File: config.mk
export PLATFORM = asap7
export DESIGN_NAME = fetch_unit_flat
export DESIGN_NICKNAME = d
export VERILOG_FILES = /design/src/rtl/fetch_unit_pkg.sv /design/src/rtl/fetch_unit_if.sv /design/src/rtl/fetch_unit_branch_cond.sv /design/src/rtl/fetch_unit.sv /design/src/flat_wrapper.sv
export SDC_FILE = /design/constraint.sdc
export NUM_CORES = 1
export LEC_CHECK = 0
export ABC_AREA = 1
export BUFFER_PORTS_ARGS = -buffer_cell BUFx4_ASAP7_75t_R
export CORE_MARGIN = 1
export CORE_UTILIZATION = 40
export CORNER = WC
export CTS_BUF_LIST = BUFx8_ASAP7_75t_R
export DETAILED_ROUTE_END_ITERATION = 8
export PLACE_DENSITY = 0.75
export SETUP_SLACK_MARGIN = 40.0
export SLEW_MARGIN = 20
export SYNTH_ARGS = -nofsm -noshare
export SYNTH_HDL_FRONTEND = slang
export SYNTH_SLANG_ARGS = --single-unit
File: constraint.sdc
# times in ps, capacitances in fF
create_clock -name clk -period 1155 [get_ports clk]
set_input_delay 115.5 -clock clk [delete_from_list [all_inputs] [get_ports clk]]
set_output_delay 115.5 -clock clk [all_outputs]
set_load 1 [all_outputs]
File: src/rtl/fetch_unit_pkg.sv
// rtl/fetch_unit_pkg.sv - shared encodings and widths for the fetch unit
package fetch_unit_pkg;

  localparam int ADDR_W  = 9;
  localparam int INSTR_W = 16;

  typedef logic [ADDR_W-1:0]  addr_t;
  typedef logic [INSTR_W-1:0] instr_t;

  localparam logic [2:0] OPC_B    = 3'b001;
  localparam logic [2:0] OPC_BL   = 3'b010;
  localparam logic [2:0] OPC_LDR  = 3'b011;
  localparam logic [2:0] OPC_STR  = 3'b100;
  localparam logic [2:0] OPC_ALU  = 3'b101;
  localparam logic [2:0] OPC_MOV  = 3'b110;
  localparam logic [2:0] OPC_HALT = 3'b111;

  localparam logic [1:0] OP_BL = 2'b11;

  localparam logic [2:0] COND_AL = 3'b000;
  localparam logic [2:0] COND_EQ = 3'b001;
  localparam logic [2:0] COND_NE = 3'b010;
  localparam logic [2:0] COND_LT = 3'b011;
  localparam logic [2:0] COND_LE = 3'b100;

  localparam logic [1:0] PC_SEL_INC = 2'b00;
  localparam logic [1:0] PC_SEL_BR  = 2'b01;
  localparam logic [1:0] PC_SEL_REG = 2'b10;
  localparam logic [1:0] PC_SEL_RSV = 2'b11;

  localparam logic [2:0] REG_SEL_RN = 3'b100;
  localparam logic [2:0] REG_SEL_RD = 3'b010;
  localparam logic [2:0] REG_SEL_RM = 3'b001;

  function automatic instr_t sext5(input logic [4:0] v);
    return {{(INSTR_W-5){v[4]}}, v};
  endfunction

  function automatic instr_t sext8(input logic [7:0] v);
    return {{(INSTR_W-8){v[7]}}, v};
  endfunction

endpackage

File: src/rtl/fetch_unit_if.sv
// rtl/fetch_unit_if.sv - control, memory and decode bundle between the control FSM and the fetch unit
interface fetch_unit_if;
  import fetch_unit_pkg::*;

  logic        pc_reset;
  logic        pc_load;
  logic        ir_load;
  logic [1:0]  pc_sel;
  logic        addr_sel;
  logic        loadm;
  logic [2:0]  reg_sel;
  instr_t      mem_rdata;
  instr_t      datapath_out;
  logic [2:0]  status;

  addr_t       mem_addr;
  logic [2:0]  opcode;
  logic [1:0]  op;
  logic [2:0]  reg_num;
  logic [1:0]  shift;
  instr_t      sximm5;
  instr_t      sximm8;
  addr_t       pc_link;
  logic [15:0] instr_count;

  modport master (
    output pc_reset, pc_load, ir_load, pc_sel, addr_sel, loadm, reg_sel,
           mem_rdata, datapath_out, status,
    input  mem_addr, opcode, op, reg_num, shift, sximm5, sximm8, pc_link, instr_count
  );

  modport slave (
    input  pc_reset, pc_load, ir_load, pc_sel, addr_sel, loadm, reg_sel,
           mem_rdata, datapath_out, status,
    output mem_addr, opcode, op, reg_num, shift, sximm5, sximm8, pc_link, instr_count
  );

endinterface

File: src/rtl/fetch_unit_branch_cond.sv
// rtl/fetch_unit_branch_cond.sv - branch condition evaluation on the datapath {N,V,Z} flags
module branch_cond
  import fetch_unit_pkg::*;
(
  input  logic [2:0] cond,
  input  logic [2:0] status,
  input  logic       force_taken,
  output logic       taken
);

  logic n, v, z;

  assign n = status[2];
  assign v = status[1];
  assign z = status[0];

  always_comb begin
    taken = 1'b0;
    if (force_taken) begin
      taken = 1'b1;
    end else begin
      case (cond)
        COND_AL: taken = 1'b1;
        COND_EQ: taken = z;
        COND_NE: taken = ~z;
        COND_LT: taken = n ^ v;
        COND_LE: taken = (n ^ v) | z;
        default: taken = 1'b0;
      endcase
    end
  end

endmodule

File: src/rtl/fetch_unit.sv
// rtl/fetch_unit.sv - PC, IR and data address registers with instruction decode
module fetch_unit
  import fetch_unit_pkg::*;
(
  input  logic       clk,
  input  logic       reset,
  fetch_unit_if.slave bus
);

  addr_t       pc_q;
  addr_t       dar_q;
  instr_t      ir_q;
  logic [15:0] count_q;
  logic        taken;
  logic        is_bl;
  instr_t      sximm8_w;
  logic        unused_bits;

  assign unused_bits = ^bus.datapath_out[INSTR_W-1:ADDR_W];

  assign sximm8_w = sext8(ir_q[7:0]);
  assign is_bl    = (ir_q[15:13] == OPC_BL) && (ir_q[12:11] == OP_BL);

  branch_cond u_branch_cond (
    .cond        (ir_q[10:8]),
    .status      (bus.status),
    .force_taken (is_bl),
    .taken       (taken)
  );

  // A not-taken conditional branch holds the PC rather than falling through to pc_load.
  always_ff @(posedge clk or negedge reset) begin
    if (!reset) begin
      pc_q <= '0;
    end else if (bus.pc_reset) begin
      pc_q <= '0;
    end else if (bus.pc_sel == PC_SEL_REG) begin
      pc_q <= bus.datapath_out[ADDR_W-1:0];
    end else if (bus.pc_sel == PC_SEL_BR) begin
      if (taken) begin
        pc_q <= pc_q + sximm8_w[ADDR_W-1:0];
      end
    end else if (bus.pc_load) begin
      pc_q <= pc_q + addr_t'(1);
    end
  end

  always_ff @(posedge clk or negedge reset) begin
    if (!reset) begin
      ir_q    <= '0;
      count_q <= '0;
    end else if (bus.ir_load) begin
      ir_q <= bus.mem_rdata;
      if (count_q != 16'hFFFF) begin
        count_q <= count_q + 16'd1;
      end
    end
  end

  always_ff @(posedge clk or negedge reset) begin
    if (!reset) begin
      dar_q <= '0;
    end else if (bus.loadm) begin
      dar_q <= bus.datapath_out[ADDR_W-1:0];
    end
  end

  always_comb begin
    bus.reg_num = 3'b000;
    case (bus.reg_sel)
      REG_SEL_RN: bus.reg_num = ir_q[10:8];
      REG_SEL_RD: bus.reg_num = ir_q[7:5];
      REG_SEL_RM: bus.reg_num = ir_q[2:0];
      default:    bus.reg_num = 3'b000;
    endcase
  end

  assign bus.mem_addr    = bus.addr_sel ? pc_q : dar_q;
  assign bus.opcode      = ir_q[15:13];
  assign bus.op          = ir_q[12:11];
  assign bus.shift       = ir_q[4:3];
  assign bus.sximm5      = sext5(ir_q[4:0]);
  assign bus.sximm8      = sximm8_w;
  assign bus.pc_link     = pc_q;
  assign bus.instr_count = count_q;

endmodule

File: src/flat_wrapper.sv
// flat-port wrapper written by rule: the top's interface ports become plain ports
module fetch_unit_flat import fetch_unit_pkg::*;
  (clk, reset, bus_pc_reset, bus_pc_load, bus_ir_load, bus_pc_sel, bus_addr_sel, bus_loadm, bus_reg_sel, bus_mem_rdata, bus_datapath_out, bus_status, bus_mem_addr, bus_opcode, bus_op, bus_reg_num, bus_shift, bus_sximm5, bus_sximm8, bus_pc_link, bus_instr_count);
  fetch_unit_if bus_i ();
  input  logic clk;
  input  logic reset;
  input wire logic [$bits(bus_i.pc_reset)-1:0] bus_pc_reset;
  input wire logic [$bits(bus_i.pc_load)-1:0] bus_pc_load;
  input wire logic [$bits(bus_i.ir_load)-1:0] bus_ir_load;
  input wire logic [$bits(bus_i.pc_sel)-1:0] bus_pc_sel;
  input wire logic [$bits(bus_i.addr_sel)-1:0] bus_addr_sel;
  input wire logic [$bits(bus_i.loadm)-1:0] bus_loadm;
  input wire logic [$bits(bus_i.reg_sel)-1:0] bus_reg_sel;
  input wire logic [$bits(bus_i.mem_rdata)-1:0] bus_mem_rdata;
  input wire logic [$bits(bus_i.datapath_out)-1:0] bus_datapath_out;
  input wire logic [$bits(bus_i.status)-1:0] bus_status;
  output wire logic [$bits(bus_i.mem_addr)-1:0] bus_mem_addr;
  output wire logic [$bits(bus_i.opcode)-1:0] bus_opcode;
  output wire logic [$bits(bus_i.op)-1:0] bus_op;
  output wire logic [$bits(bus_i.reg_num)-1:0] bus_reg_num;
  output wire logic [$bits(bus_i.shift)-1:0] bus_shift;
  output wire logic [$bits(bus_i.sximm5)-1:0] bus_sximm5;
  output wire logic [$bits(bus_i.sximm8)-1:0] bus_sximm8;
  output wire logic [$bits(bus_i.pc_link)-1:0] bus_pc_link;
  output wire logic [$bits(bus_i.instr_count)-1:0] bus_instr_count;
  assign bus_i.pc_reset = bus_pc_reset;
  assign bus_i.pc_load = bus_pc_load;
  assign bus_i.ir_load = bus_ir_load;
  assign bus_i.pc_sel = bus_pc_sel;
  assign bus_i.addr_sel = bus_addr_sel;
  assign bus_i.loadm = bus_loadm;
  assign bus_i.reg_sel = bus_reg_sel;
  assign bus_i.mem_rdata = bus_mem_rdata;
  assign bus_i.datapath_out = bus_datapath_out;
  assign bus_i.status = bus_status;
  assign bus_mem_addr = bus_i.mem_addr;
  assign bus_opcode = bus_i.opcode;
  assign bus_op = bus_i.op;
  assign bus_reg_num = bus_i.reg_num;
  assign bus_shift = bus_i.shift;
  assign bus_sximm5 = bus_i.sximm5;
  assign bus_sximm8 = bus_i.sximm8;
  assign bus_pc_link = bus_i.pc_link;
  assign bus_instr_count = bus_i.instr_count;
  fetch_unit u_core (.clk(clk), .reset(reset), .bus(bus_i));
endmodule
==> metrics.cfg, run 1 <==
[critical_path]
crit_chain = BUFx4 -> INVx3 -> NAND2x1 -> NOR2x1 -> FAx1 -> NOR2x1 -> INVx1 -> AOI21x1 -> OAI21x1 -> INVx1 -> AO21x1 -> XOR2x2 -> OAI21x1 -> NAND2x1
critPathTopFamily = simple AND/OR/NAND/NOR gates
worstPathMaxFanout = 7
worstPathRequired_ps = 1196
startpoint_type = input port
cp-end-kind = flip-flop
worstPathBufferInverterCount = 4
crit_type = in2reg
cp_slowest_stage_delay_ps = 76
cp_slowest_cell = FAx1
cp.arrival_ps = 603

[status]
status = finished clean

[timing]
worstMarginPinSlew_ps = 187
max_freq_mhz = 1780
finalHoldViolations = 0
setup_ws_ps = 593
final.setup_skew_ps = 4.11
rsz0062_at_grt = false
slew_headroom_pct = 41.6
setup_viol = 0
period_share_pct = 48.7
report.final.slew_viol_count = 0
setup_tns_ps = 0
fin_crit_ps = 562

[cells_and_area]
areaGrowthSynthToFinish_pct = 27.3
final_cell_mix = BUFx4 (115), INVx1 (58), NOR2x1 (56)
diodes = 0
mostFrequentLayoutCell = BUFx4
nNetsFinal = 580
drive_gt1_share_pct = 33.0

[floorplan]
start_util_pct = 41.3
rows = 41
fp.dieArea_um2 = 178
core_um2 = 125
fp.dieW_um = 13.4
io_pins = 123
die_h_um = 13.4

[clocking]
cts_resized = 0
cts_setup_buffers = 0
clockBufferDepth = 2
clkLatencyLatePin_ps = 70
cts_root_buf = BUFx8
cts_tree = done
clkTransAtPathRegs_ps = 27
h-tree-depth = 2
clock-sinks = 50
numCtsBuffers = 5
hold_buffers = 0

[global_routing]
use_m4_pct = 2.26
grt_use_m3_pct = 15.1
grt_pass1_vias = 3728
grt_busiest_layer = M3
track_usage_pct = 7.34
grt.overflow.total = 0
use_m2_pct = 15.0
grt_pass1_wl_mm = 1.71
grt_max_degree = 51

[routing]
drtAntennaViolNets = 0
drt_first_iter_violations = 34
routed_wl_mm = 1.06
drcViolationCount = 0
vias_per_cell = 6.04
vias = 3701
drt_first_pass_iters = 3
wl_per_cell_um = 1.73

[synthesis]
ys_warn_count = 1
ys_types = 33
netlist_instances = 406
syn_area_um2 = 51.6
ys_ff_latch = 50
yosysSeqAreaShare_pct = 36.7
syn_avg_cell_area_um2 = 0.127

[hold_path]
hold_path_class = in2async

[power]
peakVddDrop_v = 0.00127
powerDensity_nw_per_um2 = 2010
leakage_nw = 694

[place]
dp_hpwl_um = 860
place_ws_ps = 523
port_buffers = 115
place.gp.congestion = 0.548

[flow_run]
cap_violations = 0

## logic make-up after synthesis
group,after synthesis,synth area share [%]
buffers and inverters,114,12.9
XOR/XNOR,18,5.59
AND/OR/NAND/NOR,122,23.8
other,1,0.0847
adder cells (fa/ha/maj),3,1.04
AO/OA/AOI/OAI,98,19.9
flip-flops,50,36.7
## state kept, by name, summed over array words and instances, names as in the netlist
| name | count |
|---|---|
| u_core.bus.pc_link | 9 |
| u_core.dar_q | 9 |
| u_core.ir_q | 16 |
| u_core.bus.instr_count | 16 |
## layout make-up
class | instances | area, um2
clock buffers | 6 | 1.05
clock inverters | 1 | 0.0729
fillers | 638 | 59.2
inverters | 66 | 3.08
multi-input cells | 241 | 26.0
flip-flops and latches | 50 | 19.0
well taps | 82 | 2.39
tie cells | 50 | 2.19
repair buffers | 117 | 12.0
## cell usage after synthesis
master,instances,share of area (%)
NOR2x1,56,9.5
BUFx2,47,6.6
OAI21x1,20,4.5
OAI22x1,6,1.7
BUFx6f,1,0.28
INVx2,4,0.45
FAx1,2,0.79
INVx3,3,0.42
NAND3x1,5,1.6
AOI21x1,13,2.9
INVx4,1,0.17
XOR2x2,16,5.0
NOR2x2,5,1.4
AO32x1,1,0.23
XNOR2x2,2,0.62
TIEHIx1,1,0.085
NOR3x2,1,0.56
AO21x1,45,7.6
OR3x1,1,0.17
OR5x1,1,0.23
AND2x2,6,1.0
NAND3x2,2,1.1
AO22x2,1,0.28
AND3x1,8,1.4
AND3x2,1,0.20
DFFASRHQNx1,50,37
INVx1,58,4.9
AO22x1,4,1.0
MAJx2,1,0.25
OA21x2,7,1.4
OA211x2,1,0.23
NAND2x1,32,5.4
NOR3x1,4,1.2
## layer usage
layer | up-vias | wire length [um]
M3 | 217 | 525
M2 | 1977 | 377
M6 | 0 | 0
M5 | 0 | 77
M1 | 1432 | -
M4 | 75 | 83
M7 | - | 0
## worst paths after layout
| check | start | to | slack (ps) | cells after the start |
|---|---|---|---|---|
| min in group clk | u_core.bus.pc_link[1] | u_core.bus.pc_link[1] | 82 | 1 |
| setup / recovery | bus_pc_sel[1] | u_core.bus.pc_link[6] | 593 | 14 |
| hold reg to reg | u_core.bus.pc_link[1] | u_core.bus.pc_link[1] | 82 | 1 |
| setup reg to reg | u_core.ir_q[0] | u_core.bus.pc_link[6] | 611 | 12 |
| hold / removal | reset | u_core.ir_q[4] | 80 | 1 |
| max in group asynchronous | reset | u_core.bus.instr_count[3] | 1026 | 1 |
## power by group
group	internal, mW	leakage (nW)	switching (mW)
Sequential	0.0404	117	0.00730
Combinational	0.0310	556	0.0258
Clock	0.0141	20.9	0.0131
Total	0.0855	694	0.0461
## stage by stage
stage	total power, mW	instances	util (%)	hold WS, ps	cell area [um2]
6_report	0.132	613	52.6	79.7	65.7
2_1_floorplan	0.0869	455	-	79.4	53.8
3_5_place_dp	0.106	604	51.5	82.2	64.3
3_3_place_gp	0.105	604	51.5	82.0	64.3
4_1_cts	0.133	611	52.4	81.9	65.4
5_1_grt	0.138	613	52.6	80.4	65.7
No activity file was read; power rests on OpenSTA's default activity.
==> run 2: changes to the inputs <==
PLACE_DENSITY = 0.78   (was 0.75)
clock period = 485 ps   (was 1155 ps; I/O delays follow)
==> metrics.cfg, run 2 (same netlist as run 1, synthesis figures left out) <==
[status]
status = finished clean

[routing]
routed_wl_mm = 1.14  ; +7.1%
drt_first_iter_violations = 83  ; +140%
vias_per_cell = 5.96  ; -1.3%
drcViolationCount = 0  ; unchanged
wl_per_cell_um = 1.74  ; +0.34%
vias = 3899  ; +5.3%
drtAntennaViolNets = 0  ; unchanged
drt_first_pass_iters = 3  ; unchanged

[cells_and_area]
nFillCells = 646  ; +1.3%
areaGrowthSynthToFinish_pct = 33.2
nNetsFinal = 620  ; +6.9%
mostFrequentLayoutCell = BUFx4
final_cell_mix = BUFx4 (115), INVx1 (58), NOR2x1 (56)
drive_gt1_share_pct = 38.1  ; +5.2 points
diodes = 0  ; unchanged

[global_routing]
grt.overflow.total = 0  ; unchanged
grt_pass1_wl_mm = 1.79  ; +4.5%
track_usage_pct = 7.80  ; +0.46 points
grt_max_degree = 51  ; unchanged
grt_pass1_vias = 3870  ; +3.8%

[power]
p_sw_share_pct = 35.6  ; +0.70 points
combPwrFrac_pct = 47.1  ; +3.8 points
peakVddDrop_v = 0.00313  ; +150%
powerDensity_nw_per_um2 = 4720  ; +130%
leakage_nw = 748  ; +7.6%
seqPwrFrac_pct = 34.1  ; -2.0 points
internal-power_uw = 208  ; +140%
power_uw = 324  ; +140%
switchingPower_uw = 115  ; +150%
clkPwrFrac_pct = 18.9  ; -1.7 points

[floorplan]
fp.dieW_um = 13.4  ; unchanged
io_pins = 123  ; unchanged
rows = 41  ; unchanged
fp.dieArea_um2 = 178  ; unchanged
die_h_um = 13.4  ; unchanged
start_util_pct = 41.3  ; unchanged
core_um2 = 125  ; unchanged

[hold_path]
hold_path_class = in2async

[clocking]
clock-sinks = 50  ; unchanged
clockBufferDepth = 2  ; unchanged
cts_root_buf = BUFx8
h-tree-depth = 2  ; unchanged
numCtsBuffers = 5  ; unchanged
hold_buffers = 0  ; unchanged
cts_tree = done
clkTransAtPathRegs_ps = 28  ; about the same
clkLatencyLatePin_ps = 71  ; about the same

[timing]
final.setup_skew_ps = 4.45  ; +0.345 ps
setup_viol = 0  ; unchanged
finalHoldViolations = 0  ; unchanged
rsz0062_at_grt = true
setup_ws_ps = 10.1  ; -582 ps
max_freq_mhz = 2110
report.final.slew_viol_count = 0  ; unchanged
setup_tns_ps = 0  ; unchanged
fin_crit_ps = 475
slew_headroom_pct = 43.1  ; +1.5 points
period_share_pct = 97.9
hold_ws_ps = 13.7  ; -65.9 ps
worstMarginPinSlew_ps = 182  ; -4.92 ps

[critical_path]
reg2reg_depth = 12  ; unchanged
cp-startpoint = u_core.ir_q[0]
cp-end-kind = flip-flop
timing.rr.start = u_core.ir_q[0]
worstPathRequired_ps = 527  ; -669 ps
endpoint = u_core.bus.pc_link[6]
rrSetupSlack_ps = 10  ; -601 ps
crit_type = reg2reg
cp.arrival_ps = 517  ; -86 ps
startpoint_type = flip-flop
reg2reg_to = u_core.bus.pc_link[6]
worstPathMaxFanout = 3  ; -4

[place]
port_buffers = 115  ; unchanged
place_ws_ps = -12.6  ; -536 ps
place.gp.congestion = 0.572  ; +4.5%
dp_hpwl_um = 903  ; +5.0%

[flow_run]
cap_violations = 0  ; unchanged

-- run 2: worst min path at each step --
stage | from | end | slack (ps) | depth (start not counted)
final | reset | u_core.bus.pc_link[8] | 14 | 1
after global routing | bus_mem_rdata[1] | u_core.ir_q[1] | 12 | 2
after CTS | bus_mem_rdata[13] | u_core.ir_q[13] | 16 | 2
after detailed placement | u_core.bus.pc_link[1] | u_core.bus.pc_link[1] | 82 | 1
after global placement | u_core.bus.pc_link[1] | u_core.bus.pc_link[1] | 82 | 1
after floorplan | reset | u_core.bus.instr_count[0] | 20 | 0
-- run 2: timing repair --
action	4_1_cts	5_1_grt
pin swaps	7	4
setup buffers	7	14
resized for setup	2	3
gates cloned	0	1
setup endpoints to repair	16	16
-- run 2: critical path: stages, from the launching register on --
cell         delay (ps)
DFFASRHQNx1          89
INVx1                23
OA21x2               44
FAx1                 52
NOR2x1               29
INVx1                21
AOI21x1              18
OAI21x1              24
INVx1                22
AO21x1               36
XOR2x2               51
OAI21x1              16
NAND2x1              21
-- run 2: stage by stage --
stage	std cells	util, %	instance area (um2)
global route	654	55.0	68.8
floorplan	455	-	53.8
detailed placement	624	52.8	65.9
global placement	624	52.8	65.9
finish	654	55.0	68.8
CTS	639	54.0	67.5
-- run 2: routing by layer --
| layer | vias to the layer above | global-route usage, % | wire (um) |
|---|---|---|---|
| M1 | 1514 | - | - |
| M2 | 2065 | 15.8 | 389 |
| M3 | 249 | 16.1 | 571 |
| M4 | 71 | 3.11 | 113 |
| M5 | 0 | 3.20 | 64 |
| M6 | 0 | 0 | 0 |
| M7 | - | 0 | 0 |
-- run 2: layout make-up --
| type | instances | area (um2) | area share [%] |
|---|---|---|---|
| inverter | 66 | 3.08 | 4.47 |
| clock buffer | 5 | 0.875 | 1.27 |
| timing repair buffer | 157 | 15.0 | 21.8 |
| tie | 50 | 2.19 | 3.18 |
| tap | 82 | 2.39 | 3.48 |
| multi-input combinational | 241 | 26.1 | 37.9 |
| sequential | 50 | 19.0 | 27.6 |
| clock inverter | 3 | 0.190 | 0.276 |
-- run 2: power groups by stage --
| stage | Combinational, mW | Sequential (mW) | Clock [mW] |
|---|---|---|---|
| after floorplan | 0.0930 | 0.113 | 0 |
| after global placement | 0.141 | 0.114 | 0 |
| after detailed placement | 0.143 | 0.114 | 0 |
| after CTS | 0.148 | 0.111 | 0.0628 |
| after global routing | 0.160 | 0.111 | 0.0660 |
| final | 0.153 | 0.110 | 0.0612 |
==> run 3: changes to the inputs <==
PLACE_DENSITY = 0.68   (was 0.78)
==> metrics.cfg, run 3 (same netlist as run 1, synthesis figures left out) <==
[cells_and_area]
diodes = 0  ; unchanged
final_cell_mix = BUFx4 (115), INVx1 (58), NOR2x1 (55)
areaGrowthSynthToFinish_pct = 34.4
multiInputGateArea_um2 = 26.6  ; +1.8%
mostFrequentLayoutCell = BUFx4
nFillCells = 687  ; +6.3%
final_area_um2 = 69.4  ; +0.91%
regArea_um2 = 19.0  ; unchanged
nNetsFinal = 620  ; unchanged
drive_gt1_share_pct = 39.3  ; +1.2 points

[clocking]
cts_tree = done
clockBufferDepth = 2  ; unchanged
clkLatencyLatePin_ps = 72  ; about the same
h-tree-depth = 2  ; unchanged
clkTransAtPathRegs_ps = 28  ; about the same
cts_root_buf = BUFx8
numCtsBuffers = 5  ; unchanged
clock-sinks = 50  ; unchanged
hold_buffers = 0  ; unchanged

[global_routing]
grt.overflow.total = 0  ; unchanged
track_usage_pct = 7.49  ; -0.31 points
grt_pass1_vias = 3664  ; -5.3%
grt_max_degree = 51  ; unchanged
grt_pass1_wl_mm = 1.72  ; -3.8%

[critical_path]
startpoint_type = flip-flop
rrSetupSlack_ps = 11  ; about the same
worstPathRequired_ps = 528  ; about the same
crit_type = reg2reg
cp_slowest_stage_delay_ps = 89  ; about the same
cp_common_cell = INVx1
worstPathMaxFanout = 3  ; unchanged
cp-end-kind = flip-flop
cp.arrival_ps = 516  ; about the same
cp_slowest_cell = DFFASRHQNx1
crit_chain = INVx1 -> OA21x2 -> FAx1 -> NOR2x1 -> INVx1 -> AOI21x1 -> OAI21x1 -> INVx1 -> AO21x1 -> XOR2x2 -> OAI21x1 -> NAND2x1

[power]
combPwrFrac_pct = 46.0  ; -1.1 points
seqPwrFrac_pct = 33.6  ; -0.5 points
clkPwrFrac_pct = 20.3  ; +1.4 points
leakage_nw = 754  ; +0.84%
power_uw = 330  ; +1.8%
switchingPower_uw = 116  ; +0.99%
p_sw_share_pct = 35.3  ; -0.27 points
powerDensity_nw_per_um2 = 4750  ; +0.84%
peakVddDrop_v = 0.00379  ; +21%
internal-power_uw = 213  ; +2.2%

[floorplan]
fp.dieW_um = 13.4  ; unchanged
rows = 41  ; unchanged
io_pins = 123  ; unchanged
die_h_um = 13.4  ; unchanged
fp.dieArea_um2 = 178  ; unchanged
core_um2 = 125  ; unchanged
start_util_pct = 41.3  ; unchanged

[routing]
drtAntennaViolNets = 0  ; unchanged
dr_wl_m4_um = 81  ; -28%
vias_per_cell = 5.81  ; -2.6%
route.m3.wl_um = 559  ; -2.1%
wl_per_cell_um = 1.69  ; -2.9%
drt_first_pass_iters = 3  ; unchanged
routed_wl_mm = 1.11  ; -2.9%
m2_length_um = 397  ; +2.1%
drcViolationCount = 0  ; unchanged
drt_first_iter_violations = 57  ; -31%
vias = 3798  ; -2.6%

[timing]
fin_crit_ps = 474  ; -1.36 ps
slew_headroom_pct = 39.9  ; -3.1 points
worstMarginPinSlew_ps = 192  ; +10.0 ps
max_freq_mhz = 2110  ; +0.29%
report.final.slew_viol_count = 0  ; unchanged
final.setup_skew_ps = 3.99  ; -0.459 ps
rsz0062_at_grt = true
finalHoldViolations = 0  ; unchanged
setup_viol = 0  ; unchanged
period_share_pct = 97.6  ; -0.28 points

[flow_run]
cap_violations = 0  ; unchanged

[place]
dp_hpwl_um = 887  ; -1.8%
placed_area_um2 = 66.3  ; +0.62%
place.gp.congestion = 0.536  ; -6.4%
port_buffers = 115  ; unchanged

[hold_path]
hold_path_class = in2async

[status]
status = finished clean

-- run 3: routing by layer --
layer / global-route usage [%] / part of all wire, % / vias up
M2: 15.4 / 36 / 2034
M6: 0 / 0 / 0
M4: 2.73 / 7.3 / 76
M1: - / - / 1513
M5: 3.29 / 6.1 / 0
M7: 0 / 0 / -
M3: 15.3 / 51 / 175
-- run 3: power by group through the flow --
stage,sequential (mW),clock [mW],combinational [mW]
floorplan,0.113,0,0.0930
global placement,0.113,0,0.142
detailed placement,0.114,0,0.143
CTS,0.112,0.0686,0.144
global route,0.112,0.0712,0.160
finish,0.111,0.0671,0.152
-- run 3: area by class of cell --
cell class | count | share of cell area [%]
Sequential cell | 50 | 27.3
Tie cell | 50 | 3.15
Multi-Input combinational cell | 241 | 38.3
Clock buffer | 6 | 1.51
Inverter | 66 | 4.43
Tap cell | 82 | 3.45
Timing Repair Buffer | 157 | 21.6
Clock inverter | 2 | 0.210
-- run 3: final timing paths --
kind                                       start                   endpoint  cells after the start
max in group asynchronous                  reset  u_core.bus.instr_count[2]                      1
min in group clk               bus_mem_rdata[12]            u_core.ir_q[12]                      2
setup reg to reg                  u_core.ir_q[0]      u_core.bus.pc_link[6]                     12
setup / recovery                  u_core.ir_q[0]      u_core.bus.pc_link[6]                     12
hold / removal                             reset      u_core.bus.pc_link[8]                      1
hold reg to reg            u_core.bus.pc_link[1]      u_core.bus.pc_link[1]                      1
-- run 3: repair_timing --
item,CTS,global route
gates cloned,0,1
setup buffers,2,13
setup endpoints to repair,9,19
gates resized for setup,3,13
pin swaps,4,18
-- run 3: worst max-delay path: cells and delay by family (launching register included) --
kind | cells | cell delay, ps
xor+xnor | 1 | 51
flops | 1 | 89
compound gates | 5 | 139
fa+ha+maj | 1 | 52
buf+inv | 3 | 64
simple gates | 2 | 50
-- run 3: per-stage QoR --
stage	worst slack (ps)	setup TNS, ps	cells	hold slack, ps	utilization (%)
2_1_floorplan	-16.4	-16.4	455	20.3	-
3_3_place_gp	0.950	0	630	81.9	53.1
3_5_place_dp	-4.19	-8.62	630	83.0	53.1
4_1_cts	16.2	0	640	15.0	54.2
5_1_grt	-9.49	-21.0	654	13.3	55.5
6_report	11.4	0	654	13.9	55.5
